File: config.mk
export PLATFORM = ihp-sg13g2
export DESIGN_NAME = serial_tx_arbiter
export DESIGN_NICKNAME = d
export VERILOG_FILES = /design/src/rtl/serial_tx_arbiter.sv
export SDC_FILE = /design/constraint.sdc
export NUM_CORES = 1
export LEC_CHECK = 0
export BUFFER_PORTS_ARGS = -buffer_cell sg13g2_buf_2
export CAP_MARGIN = 20
export CORE_MARGIN = 20
export CORE_UTILIZATION = 50
export CTS_CLUSTER_DIAMETER = 40
export DETAILED_ROUTE_END_ITERATION = 8
export MAX_ROUTING_LAYER = Metal4
export PLACE_DENSITY = 0.88
export SLEW_MARGIN = 10
export SYNTH_ARGS = -nofsm -noshare
export SYNTH_HDL_FRONTEND = slang
export SYNTH_SLANG_ARGS = --single-unit
File: constraint.sdc
create_clock -name clk -period 0.88 [get_ports clk]
set_input_delay 0.176 -clock clk [delete_from_list [all_inputs] [get_ports clk]]
set_output_delay 0.176 -clock clk [all_outputs]
set_load 0.01 [all_outputs]
File: src/rtl/serial_tx_arbiter.sv
// Two-requester round-robin serial transmitter: start, 8 data bits LSB first, [odd parity], stop, gap.
// Define SERIAL_TX_PARITY_EN to include the odd parity bit; without it frames are 10 bits.
module serial_tx_arbiter #(
   parameter int IDLE_GAP = 1
) (
   input  logic       clk,
   input  logic       reset,
   input  logic       req0,
   input  logic [7:0] data0,
   output logic       gnt0,
   input  logic       req1,
   input  logic [7:0] data1,
   output logic       gnt1,
   output logic       out,
   output logic       busy,
   output logic       owner,
   output logic       done
);

   localparam logic       HAS_GAP  = (IDLE_GAP > 0);
   localparam logic [3:0] LAST_GAP = (IDLE_GAP > 0) ? 4'(IDLE_GAP - 1) : 4'd0;

   typedef enum logic [2:0] {
      IDLE   = 3'd0,
      START  = 3'd1,
      DATA   = 3'd2,
      PARITY = 3'd3,
      STOP   = 3'd4,
      GAP    = 3'd5
   } state_t;

   state_t     state_q, state_d;
   logic [7:0] shift_q, shift_d;
   logic [2:0] bit_cnt_q, bit_cnt_d;
   logic [3:0] gap_cnt_q, gap_cnt_d;
   logic       owner_q, owner_d;
   logic       last_q, last_d;
   logic       gnt0_q, gnt0_d;
   logic       gnt1_q, gnt1_d;
   logic       win;
   logic [7:0] pick;
`ifdef SERIAL_TX_PARITY_EN
   logic       parity_q, parity_d;
`endif

   // On a tie the requester that did not own the previous frame wins.
   always_comb begin
      win  = (req0 && req1) ? ~last_q : req1;
      pick = win ? data1 : data0;
   end

   always_comb begin
      state_d   = state_q;
      shift_d   = shift_q;
      bit_cnt_d = bit_cnt_q;
      gap_cnt_d = gap_cnt_q;
      owner_d   = owner_q;
      last_d    = last_q;
      gnt0_d    = 1'b0;
      gnt1_d    = 1'b0;
`ifdef SERIAL_TX_PARITY_EN
      parity_d  = parity_q;
`endif
      case (state_q)
         IDLE: begin
            if (req0 || req1) begin
               shift_d  = pick;
`ifdef SERIAL_TX_PARITY_EN
               parity_d = ~^pick;
`endif
               owner_d  = win;
               last_d   = win;
               gnt0_d   = ~win;
               gnt1_d   = win;
               state_d  = START;
            end
         end
         START: begin
            bit_cnt_d = 3'd0;
            state_d   = DATA;
         end
         DATA: begin
            shift_d   = {1'b0, shift_q[7:1]};
            bit_cnt_d = bit_cnt_q + 3'd1;
            if (bit_cnt_q == 3'd7) begin
`ifdef SERIAL_TX_PARITY_EN
               state_d = PARITY;
`else
               state_d = STOP;
`endif
            end
         end
`ifdef SERIAL_TX_PARITY_EN
         PARITY: begin
            state_d = STOP;
         end
`endif
         STOP: begin
            gap_cnt_d = 4'd0;
            if (HAS_GAP) begin
               state_d = GAP;
            end else begin
               state_d = IDLE;
            end
         end
         GAP: begin
            if (gap_cnt_q == LAST_GAP) begin
               gap_cnt_d = 4'd0;
               state_d   = IDLE;
            end else begin
               gap_cnt_d = gap_cnt_q + 4'd1;
            end
         end
         default: begin
            state_d = IDLE;
         end
      endcase
   end

   always_ff @(posedge clk) begin
      if (reset) begin
         state_q   <= IDLE;
         shift_q   <= 8'd0;
         bit_cnt_q <= 3'd0;
         gap_cnt_q <= 4'd0;
         owner_q   <= 1'b0;
         last_q    <= 1'b1;
         gnt0_q    <= 1'b0;
         gnt1_q    <= 1'b0;
`ifdef SERIAL_TX_PARITY_EN
         parity_q  <= 1'b0;
`endif
      end else begin
         state_q   <= state_d;
         shift_q   <= shift_d;
         bit_cnt_q <= bit_cnt_d;
         gap_cnt_q <= gap_cnt_d;
         owner_q   <= owner_d;
         last_q    <= last_d;
         gnt0_q    <= gnt0_d;
         gnt1_q    <= gnt1_d;
`ifdef SERIAL_TX_PARITY_EN
         parity_q  <= parity_d;
`endif
      end
   end

   // Line value depends only on registered state, never on the inputs.
   always_comb begin
      out = 1'b1;
      case (state_q)
         START:   out = 1'b0;
         DATA:    out = shift_q[0];
`ifdef SERIAL_TX_PARITY_EN
         PARITY:  out = parity_q;
`endif
         default: out = 1'b1;
      endcase
   end

   assign busy  = (state_q != IDLE);
   assign done  = (state_q == STOP);
   assign owner = owner_q;
   assign gnt0  = gnt0_q;
   assign gnt1  = gnt1_q;

endmodule

==> results of run 1 <==
[sequential cells by signal, indices dropped and copies added, names as in the netlist]
register,count
gap_cnt_q,4
gnt1,1
last_q,1
state_q,3
shift_q,8
bit_cnt_q,3
gnt0,1
owner,1
[worst paths after layout]
path / end / startpoint / depth (start not counted)
worst max register to register: shift_q[5] / state_q[1] / 5
worst min register to register: shift_q[4] / shift_q[4] / 2
worst max-delay path: out / state_q[1] / 4
worst min-delay path: owner / req1 / 3
[power groups by stage]
| stage | Combinational (W) | Clock [W] | Sequential [W] |
|---|---|---|---|
| 2_1_floorplan | 0.000195 | 0 | 0.00148 |
| 3_3_place_gp | 0.000270 | 0 | 0.00149 |
| 3_5_place_dp | 0.000280 | 0 | 0.00149 |
| 4_1_cts | 0.000309 | 0.000356 | 0.00146 |
| 5_1_grt | 0.000361 | 0.000392 | 0.00147 |
| 6_report | 0.000329 | 0.000344 | 0.00147 |
[synth_stat cells]
master	n
and2_1	10
nor3_1	7
a22oi_1	4
buf_16	1
a21o_1	4
nor2b_2	2
buf_1	3
or3_1	1
nand3b_1	1
a221oi_1	8
inv_1	5
a21oi_1	9
nor2b_1	2
nor4_1	3
nor2_1	8
nor3_2	1
nand2b_1	11
dfrbpq_1	22
nand2_2	2
a21oi_2	1
tiehi	1
o21ai_1	18
nand3_1	6
buf_2	2
nand2_1	14
buf_4	1
or2_1	3
[worst max-delay path: cells and delay by family (launching register included)]
kind,cells,cell delay (ps)
DFF,1,240
and+or+nand+nor,2,210
AOI/OAI and AO/OA,1,110
buffers and inverters,1,80
[cell families after synthesis]
kind of cell / Yosys count / share of synthesized area (%)
buffers and inverters: 12 / 5.48
other: 1 / 0.313
AND/OR/NAND/NOR: 71 / 27.4
AO/OA/AOI/OAI: 44 / 20.3
flip-flops: 22 / 46.5
[final cells by class]
class / instances / share of cell area (%)
tie cells: 22 / 5.32
clock inverters: 2 / 0.363
repair buffers: 51 / 16.2
inverters: 5 / 0.968
flip-flops and latches: 22 / 36.1
clock buffers: 5 / 1.51
multi-input cells: 115 / 39.6
[repair_timing]
item                       CTS  global route
gates resized for setup     13            14
pin swaps                    9             7
setup buffers                8             3
setup endpoints to repair   12            20
[routing by layer]
layer   track usage [%]  vias up  part of all wire, %
Metal3             8.19       65                   39
Metal2             14.4      574                   54
Metal4                0        0                  6.5
Metal5                -        -                    0
Metal1                -      670                    -
[placed cells by master, fill, tap and decap left out, drive strengths merged, types with 4 or more instances in the layout]
| master | netlist | routed |
|---|---|---|
| a21o | 4 | 4 |
| nand2b | 11 | 11 |
| buf | 7 | 56 |
| a221oi | 8 | 8 |
| nor2 | 8 | 8 |
| nor3 | 8 | 8 |
| nor2b | 4 | 4 |
| nand3 | 6 | 6 |
| a22oi | 4 | 4 |
| inv | 5 | 7 |
| o21ai | 18 | 18 |
| tiehi | 1 | 22 |
| nand2 | 16 | 16 |
| a21oi | 10 | 10 |
| and2 | 10 | 10 |
| dfrbpq | 22 | 22 |
[through the flow]
stage	TNS [ps]	hold WS [ps]	total power [W]	setup WS [ps]	cells
3_5_place_dp	-182	282	0.00177	-38.3	205
4_1_cts	-1130	202	0.00213	-143	220
5_1_grt	-2110	202	0.00222	-203	222
3_3_place_gp	0	277	0.00176	0.236	205
6_report	-1150	213	0.00214	-149	222
2_1_floorplan	0	260	0.00167	20.2	171
==> impl_metrics.toml, run 1 <==
[logic_synthesis]
syn_inst = 150
synth.cell_area_sq_mm = 0.00232
yosysSeqAreaShare_pct = 46.5
netlist-cell-type-count = 27
yosys.area.top_type_share_pct = 46.5
synth_area_leader_cell = "dfrbpq_1"
avgSynthCellArea_sq_um = 15.4
synth.area.top_cells = "dfrbpq_1, o21ai_1, a221oi_1"
ys_ff_latch = 22
ys_warn_count = 1

[placement]
placed_area_sq_mm = 0.00273
gp_congestion = 0.693
hpwl_um = 3400
io_buffers = 25

[critical_path]
critical_path_class = "reg2out"
crit_slowest_cell = "dfrbpq_2"
cp_max_fo = 5
required_ps = 700
cp.arrival_ps = 850
crit_chain = "nor2b_2, nand2b_1, a21o_1, buf_2"
critical_path.max_stage_delay_ps = 240
reg2reg_slack_ps = -100
cp-end-kind = "primary output"
critPathLaunchType = "flop"

[clock_network]
cts_made_buffers = 5
cts.sinks = 22
hold_buffers = 0
cts_max_path_buffers = 2
htreeDepth = 2
clk_pin_slew_ps = 70
clockRootBuffer = "buf_2"
cts_tree = "done"
worstSkewPairLatency_ps = 200

[drt]
drt_wl_total_um = 4960
vias = 1309
metal3_wirelength_um = 1960
ant_nets = 0
via_per_inst = 5.90
route.detailed.drc = 0
dr.pass1.iters = 4
drt-metal2-wl_um = 2680
wl_metal4_um = 321
wl_per_cell_um = 22.3
drt_iter0_markers = 49

[run]
maxCapViolCount = 0

[power_and_ir_drop]
power_frac_seq_pct = 68.5
p_per_area_mw_per_mm2 = 713
switching_share_pct = 20.4
ir_worst_vdd_v = 0.00363
p_leak_nw = 105
power.internal_w = 0.00170
power_switching_w = 0.000437
clkPwrFrac_pct = 16.1
p_comb_share_pct = 15.4

[grt]
grt_pass1_vias = 1239
track_usage_pct = 7.60
antenna_found_initial = 0
grt-ovfl-total = 0
grt_pass1_wl_um = 7340
grt_start_max_net_pins = 9

[timing]
drv_slew = 0
relSlewSlack_pct = 93.1
final_hold_viol_count = 0
finalCritPeriodShare_pct = 117
finalClockSkew_ps = 5.04
max_freq_ghz = 0.971
setup_viol = 16
rsz0062_at_grt = "yes"
fin_ws_ps = -149
drv_fanout = 0
finalCriticalPeriod_ps = 1030
tightest_slew_ps = 173

[final_layout]
regArea_sq_mm = 0.00108
syn_to_final_growth_pct = 29.4
multi_input_area_sq_mm = 0.00119
final_cell_area_sq_mm = 0.00300
final.fill_count = 197
antennaDiodeCount = 0
postLayoutCoreUtil_pct = 69.0
num-nets-final = 242
drive_above_1_share_pct = 27.0

[worst_hold_path]
hold_class = "in2reg"

[floorplanning]
core_sq_mm = 0.00435
tap_cells = 0
die_w_um = 108
die_y_um = 108
die-area_sq_mm = 0.0117
ioPinCount = 26
start_util_pct = 53.3
fp-row-count = 17

[run_status]
violations = "setup timing"
status = "finished with violations"
No activity file was read; power rests on OpenSTA's default activity.
==> run 2: changes to the inputs <==
--- a/config.mk
+++ b/config.mk
@@ -7,7 +7,7 @@
 export LEC_CHECK = 0
 export BUFFER_PORTS_ARGS = -buffer_cell sg13g2_buf_2
 export CAP_MARGIN = 20
-export CORE_MARGIN = 20
+export CORE_MARGIN = 24
 export CORE_UTILIZATION = 50
 export CTS_CLUSTER_DIAMETER = 40
 export DETAILED_ROUTE_END_ITERATION = 8
==> constraint.sdc (replaced) <==
create_clock -name clk -period 0.86 [get_ports clk]
set_input_delay 0.172 -clock clk [delete_from_list [all_inputs] [get_ports clk]]
set_output_delay 0.172 -clock clk [all_outputs]
set_load 0.01 [all_outputs]
==> impl_metrics.toml, run 2 (synthesis results as in run 1) <==
[run_status]
status = "finished with violations"
violations = "setup timing"

[floorplanning]
die_w_um = 116
core_sq_mm = 0.00435
start_util_pct = 53.3
die_y_um = 116
die-area_sq_mm = 0.0135
fp-row-count = 17
tap_cells = 0
ioPinCount = 26

[timing]
setup_viol = 20
final_hold_viol_count = 0
tightest_slew_ps = 186
drv_fanout = 0
rsz0062_at_grt = "yes"
finalCriticalPeriod_ps = 1050
finalCritPeriodShare_pct = 123
max_freq_ghz = 0.949
finalClockSkew_ps = 15.0
relSlewSlack_pct = 92.6
whs_ps = 223
drv_slew = 0
fin_ws_ps = -194

[drt]
drt_iter0_markers = 179
drt-metal2-wl_um = 3040
wl_per_cell_um = 24.3
wl_metal4_um = 593
vias = 1473
route.detailed.drc = 0
dr.pass1.iters = 4
metal3_wirelength_um = 2060
drt_wl_total_um = 5690
ant_nets = 0
via_per_inst = 6.29

[final_layout]
antennaDiodeCount = 0
syn_to_final_growth_pct = 36.5
top_regs = "shift_q (8), gap_cnt_q (4)"
top_register = "shift_q"
largest_register_ffs = 8
regArea_sq_mm = 0.00109
layout_commonest_cell = "buf_2"
final_cell_mix = "buf_2, tiehi, buf_1, o21ai_1, dfrbpq_1"
drive_above_1_share_pct = 31.2
final.fill_count = 173
num-nets-final = 254
multi_input_area_sq_mm = 0.00120

[critical_path]
critPathLaunchType = "flop"
cp_max_fo = 4
reg2reg_slack_ps = -190
startpoint = "state_q[1]"
rr_worst_depth = 8
r2r-start = "state_q[1]"
required_ps = 950
cp-end-kind = "flop"
r2r_end = "gap_cnt_q[0]"
critical_path_class = "reg2reg"
cp.arrival_ps = 1140

[power_and_ir_drop]
ir_worst_vdd_v = 0.00467
p_leak_nw = 101
p_per_area_mw_per_mm2 = 698

[grt]
track_usage_pct = 7.95
grt_pass1_wl_um = 8790
grt-ovfl-total = 0
grt_start_max_net_pins = 9
antenna_found_initial = 0
grt_pass1_vias = 1391

[placement]
hpwl_um = 3890
io_buffers = 25
place_ws_ps = -47.5
gp_congestion = 0.655

[clock_network]
cts_made_buffers = 5
worstSkewPairLatency_ps = 210
hold_buffers = 0
cts_max_path_buffers = 2
clk_pin_slew_ps = 70
htreeDepth = 2
cts_tree = "done"
cts.sinks = 22
clockRootBuffer = "buf_2"

[worst_hold_path]
min_from = "req1"
worstHoldEndpoint = "gnt1"
hold_class = "in2reg"
hold_depth = 3

[run]
maxCapViolCount = 0
-- run 2: area by class of cell --
| class | instances | area share, % |
|---|---|---|
| multi-input combinational | 115 | 38.0 |
| sequential | 22 | 34.3 |
| timing repair buffer | 63 | 20.0 |
| tie | 22 | 5.05 |
| clock buffer | 5 | 1.43 |
| inverter | 5 | 0.918 |
| clock inverter | 2 | 0.344 |
-- run 2: critical path, cell delays in order (launching register included) --
cell	delay, ps
dfrbpq_2	210
buf_2	80
nand2b_1	90
buf_1	80
buf_2	90
buf_8	80
nor4_2	140
a21oi_1	80
nor2_1	70
-- run 2: worst max-delay path by stage --
stage,endpoint,slack (ps)
6_report,gap_cnt_q[0],-190
5_1_grt,gap_cnt_q[0],-270
4_1_cts,out,-130
3_5_place_dp,shift_q[1],-50
3_3_place_gp,gap_cnt_q[0],6
2_1_floorplan,shift_q[0],0.2
-- run 2: per-layer routing --
| metal | GRT usage (%) | up-vias | share of wire (%) |
|---|---|---|---|
| Metal1 | - | 694 | - |
| Metal2 | 16.1 | 661 | 53 |
| Metal3 | 7.44 | 118 | 36 |
| Metal4 | 0.444 | 0 | 10 |
| Metal5 | - | - | 0 |
-- run 2: through the flow --
| stage | setup TNS [ps] | total power [W] | util, % | cells | instance area (sq um) |
|---|---|---|---|---|---|
| after floorplan | 0 | 0.00171 | - | 171 | 2470 |
| after global placement | 0 | 0.00180 | 63.2 | 209 | 2750 |
| after CTS | -1190 | 0.00218 | 69.7 | 229 | 3030 |
| final | -1960 | 0.00221 | 72.7 | 234 | 3160 |
| after global routing | -3630 | 0.00229 | 72.7 | 234 | 3160 |
| after detailed placement | -348 | 0.00182 | 63.2 | 209 | 2750 |
-- run 2: timing repair --
action	in CTS	in global routing
setup buffers	13	6
pin swaps	17	12
gates resized for setup	21	17
endpoints found under the setup margin	18	24
gates cloned	0	0
-- run 2: report_power, final --
part	switching [W]	internal, W	total [W]
Sequential	0.0000348	0.00146	0.00150
Combinational	0.000196	0.000160	0.000356
Clock	0.000232	0.000124	0.000355
Total	0.000462	0.00175	0.00221
==> run 3: changes to the inputs <==
--- a/config.mk
+++ b/config.mk
@@ -13,6 +13,7 @@
 export DETAILED_ROUTE_END_ITERATION = 8
 export MAX_ROUTING_LAYER = Metal4
 export PLACE_DENSITY = 0.88
+export SKIP_CTS_REPAIR_TIMING = 1
 export SLEW_MARGIN = 10
 export SYNTH_ARGS = -nofsm -noshare
 export SYNTH_HDL_FRONTEND = slang
==> impl_metrics.toml, run 3 (synthesis results as in run 1) <==
[placement]
gp_congestion = 0.655
place_ws_ps = -47.5
placed_area_sq_mm = 0.00275
hpwl_um = 3890
io_buffers = 25

[final_layout]
top_regs = "shift_q (8), gap_cnt_q (4)"
final_cell_mix = "buf_2, buf_1, tiehi, o21ai_1, dfrbpq_1"
multi_input_area_sq_mm = 0.00120
final.fill_count = 178
final_cell_area_sq_mm = 0.00318
antennaDiodeCount = 0
regArea_sq_mm = 0.00109
num-nets-final = 255
drive_above_1_share_pct = 30.6
syn_to_final_growth_pct = 37.4
layout_commonest_cell = "buf_2"
top_register = "shift_q"
largest_register_ffs = 8
postLayoutCoreUtil_pct = 73.2

[critical_path]
cp_max_fo = 5
reg2reg_slack_ps = -110
critical_path_class = "reg2out"
cp-end-kind = "primary output"
critPathLaunchType = "flop"
required_ps = 690
cp.arrival_ps = 880

[timing]
fin_ws_ps = -188
drv_fanout = 0
final_hold_viol_count = 0
rsz0062_at_grt = "yes"
setup_viol = 18
finalCriticalPeriod_ps = 1050
drv_slew = 0
tightest_slew_ps = 145
max_freq_ghz = 0.955
relSlewSlack_pct = 94.2
finalClockSkew_ps = 18.9
finalCritPeriodShare_pct = 122

[drt]
drt_iter0_markers = 144
wl_per_cell_um = 23.2
drt_wl_total_um = 5460
metal3_wirelength_um = 2160
vias = 1422
ant_nets = 0
dr.pass1.iters = 4
route.detailed.drc = 0
drt-metal2-wl_um = 2920
wl_metal4_um = 380
via_per_inst = 6.05

[power_and_ir_drop]
p_leak_nw = 98.6
p_per_area_mw_per_mm2 = 707
ir_worst_vdd_v = 0.00977

[floorplanning]
die-area_sq_mm = 0.0135
start_util_pct = 53.3
ioPinCount = 26
die_y_um = 116
die_w_um = 116
core_sq_mm = 0.00435
fp-row-count = 17
tap_cells = 0

[grt]
grt_start_max_net_pins = 9
grt_pass1_vias = 1292
grt-ovfl-total = 0
grt_pass1_wl_um = 8010
track_usage_pct = 7.18
antenna_found_initial = 0

[clock_network]
cts.sinks = 22
htreeDepth = 2
clockRootBuffer = "buf_2"
cts_made_buffers = 5
cts_max_path_buffers = 2
clk_pin_slew_ps = 80
cts_tree = "done"
worstSkewPairLatency_ps = 210

[run_status]
status = "finished with violations"
violations = "setup timing"

[worst_hold_path]
hold_class = "in2reg"

[run]
maxCapViolCount = 0
## run 3: critical path: stages (launching register included)
cell	delay [ps]
dfrbpq_2	230
nor2b_2	140
nand2b_1	80
a21o_1	120
buf_2	90
## run 3: cell type report
class	instances	share of cell area (%)
Clock buffer	5	1.43
Tie cell	22	5.02
Sequential cell	22	34.1
Multi-Input combinational cell	115	37.9
Timing Repair Buffer	64	20.2
Clock inverter	2	0.342
Inverter	5	1.03
## run 3: worst paths after layout
kind / from / endpoint / cells past startpoint
hold / removal: req1 / gnt1 / 3
hold reg to reg: shift_q[3] / shift_q[3] / 2
setup reg to reg: state_q[1] / last_q / 7
setup / recovery: state_q[1] / out / 4
## run 3: through the flow
step | hold WS [ps] | total power [W] | TNS (ps) | instances
6_report | 223 | 0.00225 | -1040 | 235
4_1_cts | 217 | 0.00215 | -1440 | 216
3_3_place_gp | 278 | 0.00180 | 0 | 209
3_5_place_dp | 283 | 0.00182 | -348 | 209
5_1_grt | 217 | 0.00233 | -2340 | 235
2_1_floorplan | 260 | 0.00171 | 0 | 171
## run 3: routing by layer
metal | GRT usage (%) | share of wire, %
Metal2 | 14.4 | 53
Metal3 | 7.15 | 40
Metal4 | 0 | 7.0
Metal5 | - | 0
## run 3: power by group
| group | switching (W) | total, W | internal [W] |
|---|---|---|---|
| clock | 0.000237 | 0.000361 | 0.000124 |
| combinational | 0.000202 | 0.000391 | 0.000189 |
| sequential | 0.0000361 | 0.00150 | 0.00146 |
